**src/rtl/sram_responder.sv**
```systemverilog
// sram_responder: bridges the cache's held-high read/write requests onto an
// external asynchronous SRAM. Each access latches its address (and write
// data), drives the SRAM strobes for a fixed number of wait cycles, and then
// spends one DONE cycle before it returns to IDLE.
module sram_responder #(
    parameter int RD_WAIT = 2,   // read wait cycles, 1..15
    parameter int WR_WAIT = 2    // write wait cycles, 2..15
) (
    input  logic        clk,
    input  logic        rst_n,
    input  logic        rd_sram,
    input  logic        wr_sram,
    input  logic [16:0] addr_cpu,
    input  logic [31:0] data_tosram,
    output logic [31:0] data_fromsram,
    output logic        sram_stalled,
    output logic [16:0] sram_addr,
    output logic [31:0] sram_dq_out,
    output logic        sram_dq_oe,
    input  logic [31:0] sram_dq_in,
    output logic        sram_ce_n,
    output logic        sram_oe_n,
    output logic        sram_we_n
);

    typedef enum logic [1:0] {
        IDLE   = 2'd0,
        RD_ACC = 2'd1,
        WR_ACC = 2'd2,
        DONE   = 2'd3
    } state_t;

    // The counter counts down to zero, so each access spends WAIT cycles
    // in its access state.
    localparam logic [3:0] RD_LOAD = 4'(RD_WAIT - 1);
    localparam logic [3:0] WR_LOAD = 4'(WR_WAIT - 1);

    state_t      state_reg, state_next;
    logic [3:0]  cnt_reg,   cnt_next;
    logic [16:0] addr_reg,  addr_next;
    logic [31:0] wdata_reg, wdata_next;
    logic [31:0] rdata_reg, rdata_next;

    // State and datapath registers. A reset clears them at once, so a write
    // that is in flight loses its strobes immediately.
    always_ff @(posedge clk or negedge rst_n) begin
        if (!rst_n) begin
            state_reg <= IDLE;
            cnt_reg   <= 4'd0;
            addr_reg  <= 17'd0;
            wdata_reg <= 32'd0;
            rdata_reg <= 32'd0;
        end else begin
            state_reg <= state_next;
            cnt_reg   <= cnt_next;
            addr_reg  <= addr_next;
            wdata_reg <= wdata_next;
            rdata_reg <= rdata_next;
        end
    end

    // Next state: start an access from IDLE (a read beats a write), count
    // down the wait cycles, then take one DONE cycle. Requests are not looked
    // at in DONE.
    always_comb begin
        state_next = state_reg;
        cnt_next   = cnt_reg;
        addr_next  = addr_reg;
        wdata_next = wdata_reg;
        rdata_next = rdata_reg;
        case (state_reg)
            IDLE: begin
                if (rd_sram) begin
                    addr_next  = addr_cpu;
                    cnt_next   = RD_LOAD;
                    state_next = RD_ACC;
                end else if (wr_sram) begin
                    addr_next  = addr_cpu;
                    wdata_next = data_tosram;
                    cnt_next   = WR_LOAD;
                    state_next = WR_ACC;
                end
            end
            RD_ACC: begin
                if (cnt_reg == 4'd0) begin
                    rdata_next = sram_dq_in;
                    state_next = DONE;
                end else begin
                    cnt_next = cnt_reg - 4'd1;
                end
            end
            WR_ACC: begin
                if (cnt_reg == 4'd0) begin
                    state_next = DONE;
                end else begin
                    cnt_next = cnt_reg - 4'd1;
                end
            end
            DONE: begin
                state_next = IDLE;
            end
            default: begin
                state_next = IDLE;
            end
        endcase
    end

    // Strobes and stall. The last write cycle releases we_n and keeps the
    // address and data driven, which gives the SRAM its hold time. The stall
    // is gated by rst_n, so it drops while reset is asserted.
    always_comb begin
        sram_ce_n    = 1'b1;
        sram_oe_n    = 1'b1;
        sram_we_n    = 1'b1;
        sram_dq_oe   = 1'b0;
        sram_stalled = 1'b0;
        case (state_reg)
            IDLE: begin
                sram_stalled = rst_n & (rd_sram | wr_sram);
            end
            RD_ACC: begin
                sram_ce_n    = 1'b0;
                sram_oe_n    = 1'b0;
                sram_stalled = rst_n;
            end
            WR_ACC: begin
                sram_ce_n    = 1'b0;
                sram_dq_oe   = 1'b1;
                sram_we_n    = (cnt_reg == 4'd0);
                sram_stalled = rst_n;
            end
            default: begin
                sram_stalled = 1'b0;
            end
        endcase
    end

    assign sram_addr     = addr_reg;
    assign sram_dq_out   = wdata_reg;
    assign data_fromsram = rdata_reg;

endmodule

```
**config.mk**
```make
export PLATFORM = ihp-sg13g2
export DESIGN_NAME = sram_responder
export DESIGN_NICKNAME = d
export VERILOG_FILES = /design/src/rtl/sram_responder.sv
export SDC_FILE = /design/constraint.sdc
export NUM_CORES = 1
export LEC_CHECK = 0
export ABC_AREA = 1
export BUFFER_PORTS_ARGS = -buffer_cell sg13g2_buf_2
export CORE_UTILIZATION = 52
export CTS_CLUSTER_SIZE = 6
export DETAILED_ROUTE_END_ITERATION = 16
export PLACE_DENSITY = 0.95
export REMOVE_ABC_BUFFERS = 1
export SLEW_MARGIN = 15
export SYNTH_ARGS = -nofsm -noshare
export SYNTH_HDL_FRONTEND = slang
export SYNTH_SLANG_ARGS = --single-unit
export TNS_END_PERCENT = 1
```
**constraint.sdc**
```tcl
create_clock -name clk -period 1.25 [get_ports clk]
set_input_delay 0.125 -clock clk [delete_from_list [all_inputs] [get_ports clk]]
set_output_delay 0.125 -clock clk [all_outputs]
set_load 0.02 [all_outputs]
```
Yosys cells after proc, flatten, opt, wreduce, memory -nomap -nowiden
Index checks and enable logic that the tools add are counted.
Widths: inputs -> output; s select.
{"block": "word_totals", "regBits": 87}
{"block": "classes", "n_addsub": 1, "eq_ne": 6, "mux": 15, "bitwise_logic": 3, "n_reduce_logical": 10}
{"op": "$mux 17", "count": 2}
{"op": "$mux 4", "count": 3}
{"op": "$pmux 4 s2", "count": 1}
{"op": "$mux 2", "count": 3}
{"op": "$pmux 2 s3", "count": 1}
{"op": "$reduce_and 2->1", "count": 3}
{"op": "$reduce_and 3->1", "count": 2}
{"op": "$eq 2x2->1 const B", "count": 2}
{"op": "$logic_not 4->1", "count": 1}
{"op": "$mux 1", "count": 4}
{"op": "$reduce_bool 2->1", "count": 2}
{"op": "$sub 4x1->4 const B", "count": 1}
{"op": "$ne 3x3->1 const B", "count": 1}
{"op": "$eq 2x1->1 const B", "count": 1}
{"op": "$logic_not 2->1", "count": 1}
{"op": "$ne 2x1->1 const B", "count": 1}
{"op": "$ne 2x2->1 const B", "count": 1}
{"op": "$pmux 1 s2", "count": 1}
{"op": "$reduce_or 2->1", "count": 1}
{"op": "$and 1x1->1", "count": 1}
{"op": "$not 1->1", "count": 1}
{"op": "$or 1x1->1", "count": 1}

Logic depth before layout (Yosys ltp)
Gate-level depths: netlist of the first run.
{"block": "depth", "word_depth": 4, "depth_mapped": 8, "mapped_depth_nobuf": 7}

Worst setup path before layout of the first run
Ideal clock, no wire load.
{"block": "synth_timing", "path_type": "reg-to-reg", "startpoint": "register cnt_reg[0]", "endpoint": "register rdata_reg[10] (netlist: data_fromsram[10])", "setup_ns": 0.127, "t_arrival_ns": 0.706, "required_ns": 1.123, "slack_ns": 0.417, "stages_incl_launch_ff": 8, "period_less_slack_ns": 0.833, "path_cell_list": "dfrbpq_1 nor2_2 nand2_2 inv_1 nand3_1 buf_4 buf_4 o21ai_1"}
{"block": "synth_between", "elab_chain_cells": 2}
{"element": "from (decl)", "line_no": "39", "rtl": "logic [3:0] cnt_reg, cnt_next;"}
{"element": "from (signal assigned)", "line_no": "55", "rtl": "cnt_reg <= cnt_next;"}
{"element": "$logic_not 4->1", "line_no": "85", "rtl": "if (cnt_reg == 4'd0) begin"}
{"element": "$reduce_and 2->1 (no line)"}
{"element": "to (signal assigned)", "line_no": "58", "rtl": "rdata_reg <= rdata_next;"}
{"element": "to (decl)", "line_no": "42", "rtl": "logic [31:0] rdata_reg, rdata_next;"}
No other way between the ends.
A chain may end at the register's enable or synchronous reset.

Worst setup path after layout of the first run
{"block": "layout_timing", "startpoint": "register state_reg[1]", "endpoint": "output port sram_stalled"}
{"block": "layout_between", "elab_chain_cells": 3, "word_cells_on_any_way": 5}
{"element": "from (decl)", "line_no": "38", "rtl": "state_t state_reg, state_next;"}
{"element": "from (signal assigned)", "line_no": "54", "rtl": "state_reg <= state_next;"}
{"element": "$eq 2x2->1 / $eq 2x1->1 (equally long branches)", "line_no": "117", "rtl": "case (state_reg)"}
{"element": "$reduce_or 2->1 (no line)"}
{"element": "$pmux 1 s2 (*)", "line_no": "117"}
{"element": "to (decl)", "line_no": "16", "rtl": "output logic sram_stalled,"}
Mark *: on every way between the ends. The rest lies on a longest branch, timed or not.

==> results of run 1 <==
-- stage by stage --
stage / power, mW / std cells / util [%]
2_1_floorplan: 8.184 / 286 / -
3_3_place_gp: 9.697 / 492 / 66.85
3_5_place_dp: 9.906 / 492 / 66.85
4_1_cts: 11.75 / 596 / 80.90
5_1_grt: 12.44 / 604 / 81.76
6_report: 11.93 / 604 / 81.76
-- worst max-delay path by stage --
| stage | cells after the start | to |
|---|---|---|
| after global routing | 4 | sram_we_n |
| after detailed placement | 7 | data_fromsram[25] |
| after global placement | 7 | data_fromsram[0] |
| final | 5 | sram_stalled |
| after floorplan | 5 | data_fromsram[0] |
| after CTS | 6 | sram_stalled |
-- synthesized netlist by cell type --
master | instances | area (µm²)
nor2b_1 | 2 | 18.14
nor2_1 | 3 | 21.77
a22oi_1 | 1 | 10.85
a21oi_1 | 1 | 9.072
mux2_1 | 49 | 889.1
nand2_1 | 51 | 370.1
buf_4 | 9 | 130.6
o21ai_1 | 34 | 308.4
buf_8 | 3 | 70.76
xor2_1 | 1 | 14.52
dfrbpq_1 | 87 | 4262
buf_2 | 1 | 9.072
nand3_1 | 8 | 72.58
inv_1 | 44 | 239.5
nand2b_1 | 1 | 9.072
nand2_2 | 2 | 21.77
nor2_2 | 2 | 21.77
-- final cells by class --
cell class                      count  area, µm²  area share (%)
Sequential cell                    87       4262           42.70
Timing Repair Buffer              292       3268           32.74
Clock buffer                       17      391.9           3.927
Clock inverter                      9      48.99          0.4908
Multi-Input combinational cell    155       1771           17.74
Inverter                           44      239.5           2.400
-- worst register-to-register path, stage delays in order (launching register included) --
cell      delay (ns)
dfrbpq_1        0.20
nor2_2          0.16
nand3_1         0.10
buf_2           0.16
buf_1           0.21
mux2_1          0.19
-- per-layer routing --
| metal | up-vias | routed length [µm] | track usage (%) |
|---|---|---|---|
| Metal5 | - | 0 | 0 |
| Metal4 | 0 | 552 | 0.2574 |
| Metal3 | 101 | 6530 | 14.31 |
| Metal2 | 1571 | 10890 | 32.60 |
| Metal1 | 1638 | - | - |
-- placed cells by master, fill, tap and decap left out, drive strengths merged --
cell type | synthesis | routed
buf | 13 | 227
dfrbpq | 87 | 87
dlygate4sd3 | 0 | 82
inv | 44 | 53
nand2 | 53 | 53
mux2 | 49 | 49
o21ai | 34 | 34
nand3 | 8 | 8
nor2 | 5 | 5
nor2b | 2 | 2
nand2b | 1 | 1
a22oi | 1 | 1
a21oi | 1 | 1
xor2 | 1 | 1
-- report_power, final --
part / switching, mW / internal, mW
clock network: 0.716 / 0.985
registers: 0.557 / 5.69
logic: 2.18 / 1.81
-- repair_timing --
item,CTS,global route
hold buffers,78,4
gates resized for setup,0,1
setup endpoints to repair,0,13
hold endpoints to repair,78,4
setup buffers,0,4
-- cells by family after synthesis --
| kind of cell | after synthesis | synth area share (%) |
|---|---|---|
| XOR/XNOR | 1 | 0.2240 |
| AND/OR/NAND/NOR | 69 | 8.261 |
| flip-flops | 87 | 65.78 |
| AO/OA/AOI/OAI | 36 | 5.068 |
| buffers and inverters | 57 | 6.945 |
| multiplexers | 49 | 13.72 |
==> flow_summary.ini, run 1 <==
[yosys]
yosysWarnings = 1
netlist_area_um2 = 6479
syn-instance-count = 299
ys_seq_area_share_pct = 65.78
synth.avg_cell_area_um2 = 21.67
synth_seq_cells = 87
synth.distinct_cells = 17

[sta]
hold_viol_final = 0
whs_ns = 0.03321
relSlewSlack_pct = 90.64
period_needed_ns = 1.174
max_clock_freq_ghz = 0.8517
worst_slack_ns = 0.07581
maxSlewViolCount = 0
setup_viol = 0
skew_ns = 0.002493
finalSetupTns_ns = 0
worstMarginPinSlew_ns = 0.2346
finalCritPeriodShare_pct = 93.93
rsz0062_at_grt = yes
drv_fanout = 1

[status]
violations = max-fanout violations
status = finished with violations

[floorplanning]
dieArea_um2 = 21500
die_w_um = 146.6
start_util_pct = 53.08
die_height_um = 146.6
placeableCoreArea_um2 = 12210
ios = 171
num_tap_cells = 0
fp-row-count = 29

[detailed_routing]
dr.pass1.iters = 4
vias_per_cell = 5.480
totalWireLength_mm = 17.97
ant_nets = 0
wl_per_cell_um = 29.75
drtIter0Drc = 305
vias = 3310
post-route-drc-count = 0

[worst_setup_path]
required_ns = 1.12
r2r_cells = 5
crit_fanout = 6
critPathBufInv = 2
crit_chain = nor2_2 -> nor2b_2 -> o21ai_1 -> inv_1 -> buf_2
worstSetupStartpoint = state_reg[1]
endpoint_kind = output port
path_delay_family = simple AND/OR/NAND/NOR gates
r2r-end = sram_dq_out[5]
critPathKind = flip-flop to output port
crit_path_start_kind = flip-flop
r2r_start = state_reg[1]
regToRegSetupSlack_ns = 0.11
max_stage_delay_ns = 0.20
slowest_stage = dfrbpq_1
arrival_ns = 1.05

[finish]
nNetsFinal = 682
fillers = 425
num_antenna_cells = 0
area_growth_pct = 54.05
fin_area_um2 = 9981
drive_gt1_share_pct = 34.60

[clock_tree]
cts_max_path_buffers = 2
clkTransAtPathRegs_ns = 0.04
cts_root_buf = buf_4
cts.sinks = 87
htreeDepth = 4
cts_tree = built
clk_latency_ns = 0.33
numCtsBuffers = 17

[grt]
grt_pass1_vias = 3330
grt_antenna_before_repair = 0
grt_use_total_pct = 11.21
grt_overflow = 0
grt_max_degree = 17
grt_pass1_wl_mm = 26.23

[power]
power_leakage_nw = 243.9
pwr_density_cell_nw_per_um2 = 1195
vdd_drop_max_v = 0.03805

[place]
finalWeightedCongestion = 0.5944
dp_slack_ns = 0.09486
placed_area_um2 = 8161
numPortBuffers = 170
hpwl_mm = 11.76

[min_path]
holdCritPathClass = primary input to async pin

[flow_run]
cap_violations = 0
Note: power is estimated with default switching activity, not from simulation.
==> inputs of run 2 (changes only) <==
--- a/config.mk
+++ b/config.mk
@@ -8,6 +8,7 @@
 export ABC_AREA = 1
 export BUFFER_PORTS_ARGS = -buffer_cell sg13g2_buf_2
 export CORE_UTILIZATION = 52
+export CTS_BUF_LIST = sg13g2_buf_16
 export CTS_CLUSTER_SIZE = 6
 export DETAILED_ROUTE_END_ITERATION = 16
 export PLACE_DENSITY = 0.95
==> constraint.sdc (replaced) <==
create_clock -name clk -period 1.5 [get_ports clk]
set_input_delay 0.15 -clock clk [delete_from_list [all_inputs] [get_ports clk]]
set_output_delay 0.15 -clock clk [all_outputs]
set_load 0.02 [all_outputs]
==> flow_summary.ini, run 2 (synthesized netlist as in run 1, its figures left out) <==
[status]
status = finished with violations
violations = max-fanout violations

[place]
finalWeightedCongestion = 0.5537
numPortBuffers = 170
placed_area_um2 = 8089
placed_cells = 494
hpwl_mm = 11.88

[sta]
finalCritPeriodShare_pct = 81.50
hold_viol_final = 0
worstMarginPinSlew_ns = 0.2406
period_needed_ns = 1.223
rsz0062_at_grt = no
relSlewSlack_pct = 90.40
max_clock_freq_ghz = 0.8180
drv_fanout = 1
skew_ns = 0.003264
maxSlewViolCount = 0
setup_viol = 0

[finish]
layout_commonest_cell = buf_2
num_antenna_cells = 0
fin_area_um2 = 8909
area_growth_pct = 37.50
fillers = 534
mostFrequentLayoutCells = buf_2 (171), dfrbpq_1 (87), inv_1 (53)
instances_no_fill = 520
nNetsFinal = 598
drive_gt1_share_pct = 36.92

[clock_tree]
cts_setup_buffers = 0
htreeDepth = 4
cts_tree = built
hold_buffers = 0
cts_max_path_buffers = 2
numCtsBuffers = 17
clk_latency_ns = 0.21
cts_root_buf = buf_16
cts.sinks = 87
clkTransAtPathRegs_ns = 0.02
cts_resized = 0

[floorplanning]
dieArea_um2 = 21500
die_height_um = 146.6
die_w_um = 146.6
placeableCoreArea_um2 = 12210
fp-row-count = 29
start_util_pct = 53.08
num_tap_cells = 0
ios = 171

[worst_setup_path]
crit_fanout = 8
regToRegSetupSlack_ns = 0.28
critPathKind = flip-flop to flip-flop
arrival_ns = 1.29
crit_path_start_kind = flip-flop
endpoint_kind = flip-flop
required_ns = 1.57

[detailed_routing]
route.metal4.wl_um = 197
dr_wl_metal3_mm = 5.684
vias = 2744
wl_per_cell_um = 27.53
vias_per_cell = 5.277
post-route-drc-count = 0
totalWireLength_mm = 14.32
dr.pass1.iters = 4
ant_nets = 0
drtIter0Drc = 111
drt-metal2-wl_mm = 8.435

[power]
finalPower_mw = 10.53
vdd_drop_max_v = 0.01176
pwr_density_cell_nw_per_um2 = 1182
power_leakage_nw = 281.4

[grt]
grt_antenna_before_repair = 0
grt_pass1_vias = 3023
grt_use_total_pct = 9.159
grt_max_degree = 17
grt_pass1_wl_mm = 21.72
grt_overflow = 0

[min_path]
holdCritPathClass = primary input to flip-flop

[flow_run]
cap_violations = 0
-- run 2: worst max-delay path: stages, from the launching register on --
cell and delay (ns):
dfrbpq_1 0.22, nor2_2 0.11, nand2_2 0.07, inv_1 0.04, nand3_1 0.19, buf_1 0.18
buf_1 0.16, o21ai_1 0.12
-- run 2: through the flow --
step | worst slack (ns) | hold slack [ns] | TNS, ns | utilization (%)
after global placement | 0.3630 | 0.2773 | 0 | 66.26
after CTS | 0.2501 | 0.1031 | 0 | 72.98
final | 0.2775 | 0.1167 | 0 | 72.98
after floorplan | -0.5173 | 0.2470 | -25.86 | -
after global routing | 0.1463 | 0.1112 | 0 | 72.98
after detailed placement | 0.2580 | 0.2836 | 0 | 66.26
-- run 2: where the power goes --
group          switching (mW)  internal [mW]
Combinational            1.66           1.32
Sequential              0.433           4.75
Clock                   0.715           1.65
-- run 2: routing by layer --
metal | global-route usage, % | share of wire, % | vias to the layer above
Metal4 | 0 | 1.4 | 0
Metal3 | 13.15 | 40 | 33
Metal5 | 0 | 0 | -
Metal2 | 24.92 | 59 | 1244
Metal1 | - | - | 1467
-- run 2: cell type report --
type / count / area, µm² / share of cell area (%)
clock buffers: 17 / 771.1 / 8.656
repair buffers: 208 / 1820 / 20.43
inverters: 44 / 239.5 / 2.688
multi-input cells: 155 / 1767 / 19.84
clock inverters: 9 / 48.99 / 0.5499
flip-flops and latches: 87 / 4262 / 47.84
-- run 2: path summary, 6_finish.rpt --
path,from,end,depth (start not counted)
setup reg to reg,cnt_reg[0],data_fromsram[6],7
setup / recovery,cnt_reg[0],data_fromsram[6],7
hold / removal,sram_dq_in[30],data_fromsram[30],3
max in group asynchronous,rst_n,data_fromsram[0],3
hold reg to reg,data_fromsram[24],data_fromsram[24],2
min in group asynchronous,rst_n,sram_dq_out[4],2
==> inputs of run 3 (changes only) <==
--- a/config.mk
+++ b/config.mk
@@ -7,11 +7,11 @@
 export LEC_CHECK = 0
 export ABC_AREA = 1
 export BUFFER_PORTS_ARGS = -buffer_cell sg13g2_buf_2
-export CORE_UTILIZATION = 52
+export CORE_UTILIZATION = 44
 export CTS_BUF_LIST = sg13g2_buf_16
 export CTS_CLUSTER_SIZE = 6
 export DETAILED_ROUTE_END_ITERATION = 16
-export PLACE_DENSITY = 0.95
+export PLACE_DENSITY = 0.88
 export REMOVE_ABC_BUFFERS = 1
 export SLEW_MARGIN = 15
 export SYNTH_ARGS = -nofsm -noshare
==> constraint.sdc (replaced) <==
create_clock -name clk -period 1 [get_ports clk]
set_input_delay 0.1 -clock clk [delete_from_list [all_inputs] [get_ports clk]]
set_output_delay 0.1 -clock clk [all_outputs]
set_load 0.02 [all_outputs]
==> flow_summary.ini, run 3 (synthesized netlist as in run 1, its figures left out) <==
[status]
status = finished with violations
violations = max-fanout violations

[detailed_routing]
dr.max_layer_used = Metal5
vias = 2798
drtIter0Drc = 122
totalWireLength_mm = 14.51
drt-metal2-wl_mm = 8.663
wl_per_cell_um = 27.12
vias_per_cell = 5.230
route.metal4.wl_um = 151
dr.pass1.iters = 4
dr_wl_metal3_mm = 5.685
ant_nets = 0
post-route-drc-count = 0

[clock_tree]
cts_max_path_buffers = 2
clkTransAtPathRegs_ns = 0.02
cts.sinks = 87
numCtsBuffers = 17
htreeDepth = 4
cts_root_buf = buf_16
cts_tree = built
clk_latency_ns = 0.21

[floorplanning]
num_tap_cells = 0
die_w_um = 156.4
placeableCoreArea_um2 = 14170
fp-row-count = 31
dieArea_um2 = 24450
start_util_pct = 45.71
ios = 171
die_height_um = 156.4

[sta]
whs_ns = 0.06356
skew_ns = 0.004745
max_clock_freq_ghz = 1.021
worst_slack_ns = 0.02069
maxSlewViolCount = 0
drv_fanout = 1
setup_viol = 0
relSlewSlack_pct = 90.71
worstMarginPinSlew_ns = 0.2330
hold_viol_final = 0
period_needed_ns = 0.9793
finalCritPeriodShare_pct = 97.93
rsz0062_at_grt = yes

[grt]
grt_overflow = 0
grt_max_degree = 17
grt_antenna_before_repair = 0
grt_pass1_vias = 3005
grt_use_total_pct = 7.961
grt_pass1_wl_mm = 21.43

[min_path]
holdCritPathClass = primary input to flip-flop

[worst_setup_path]
worstSetupStartpoint = state_reg[1]
critPathKind = flip-flop to output port
crit_end = sram_stalled
crit_fanout = 4
endpoint_kind = output port
required_ns = 0.90
r2r-end = sram_dq_out[6]
r2r_cells = 6
regToRegSetupSlack_ns = 0.06
arrival_ns = 0.88
r2r_start = state_reg[1]
crit_path_start_kind = flip-flop

[power]
comb_power_share_pct = 30.3
swShare_pct = 26.39
power_leakage_nw = 389.6
pwr_density_cell_nw_per_um2 = 1748
seq_power_share_pct = 47.7
power.internal_mw = 11.94
p_switching_mw = 4.279
finalPower_mw = 16.22
clkPwrFrac_pct = 22.0
vdd_drop_max_v = 0.03818

[finish]
layout_commonest_cell = buf_2
num_antenna_cells = 0
multi_input_area_um2 = 1778
regArea_um2 = 4269
nNetsFinal = 613
area_growth_pct = 43.18
fin_area_um2 = 9277
mostFrequentLayoutCells = buf_2 (180), dfrbpq_1 (83), inv_1 (52)
drive_gt1_share_pct = 42.24
fillers = 673

[place]
placed_area_um2 = 8279
hpwl_mm = 11.72
dp_slack_ns = -0.02067
finalWeightedCongestion = 0.5604
numPortBuffers = 170

[flow_run]
cap_violations = 0
## run 3: cell types whose count changed in the layout (fill, tap and decap cells not counted), sizes merged
cell / delta
buf: +15
## run 3: cell type report
class	instances	share of cell area (%)
flip-flops and latches	87	46.02
repair buffers	223	23.37
multi-input cells	155	19.17
clock buffers	17	8.312
inverters	44	2.601
clock inverters	9	0.5281
## run 3: worst min-delay path by stage
stage,start,end,slack (ns),depth (start not counted)
global route,sram_dq_in[11],data_fromsram[11],0.05,3
detailed placement,sram_dq_in[28],data_fromsram[28],0.28,3
CTS,sram_dq_in[28],data_fromsram[28],0.04,3
global placement,sram_dq_in[30],data_fromsram[30],0.28,3
finish,sram_dq_in[28],data_fromsram[28],0.06,3
floorplan,rst_n,cnt_reg[0],0.20,0
## run 3: power by group through the flow
stage,Combinational [mW],Clock [mW],Sequential [mW]
2_1_floorplan,1.68,0,8.55
3_3_place_gp,4.52,0,7.69
3_5_place_dp,4.69,0,7.76
4_1_cts,4.78,3.61,7.74
5_1_grt,5.29,3.75,7.89
6_report,4.92,3.56,7.73
## run 3: layer usage
| layer | global-route usage, % | vias to the layer above |
|---|---|---|
| Metal5 | 0 | - |
| Metal1 | - | 1493 |
| Metal4 | 0 | 4 |
| Metal3 | 11.17 | 35 |
| Metal2 | 21.90 | 1266 |
## run 3: worst max-delay path, cell delays in order (launching register included)
cell and delay, ns:
dfrbpq_2 0.20, nor2_2 0.10, buf_8 0.10, nor2b_2 0.04
o21ai_1 0.10, inv_1 0.04, buf_2 0.10
## run 3: stage by stage
step,TNS (ns),util (%),instances
finish,0,65.45,535
global route,-0.2648,65.45,535
CTS,-0.01224,64.46,531
detailed placement,-0.02206,58.41,503
global placement,0,58.41,503
floorplan,-58.36,-,286
## run 3: what timing repair did
action	in CTS	in global routing
hold buffers	0	0
gates resized for setup	3	22
setup buffers	2	4
setup endpoints to repair	13	71
endpoints found under the hold margin	0	0
pin swaps	1	8
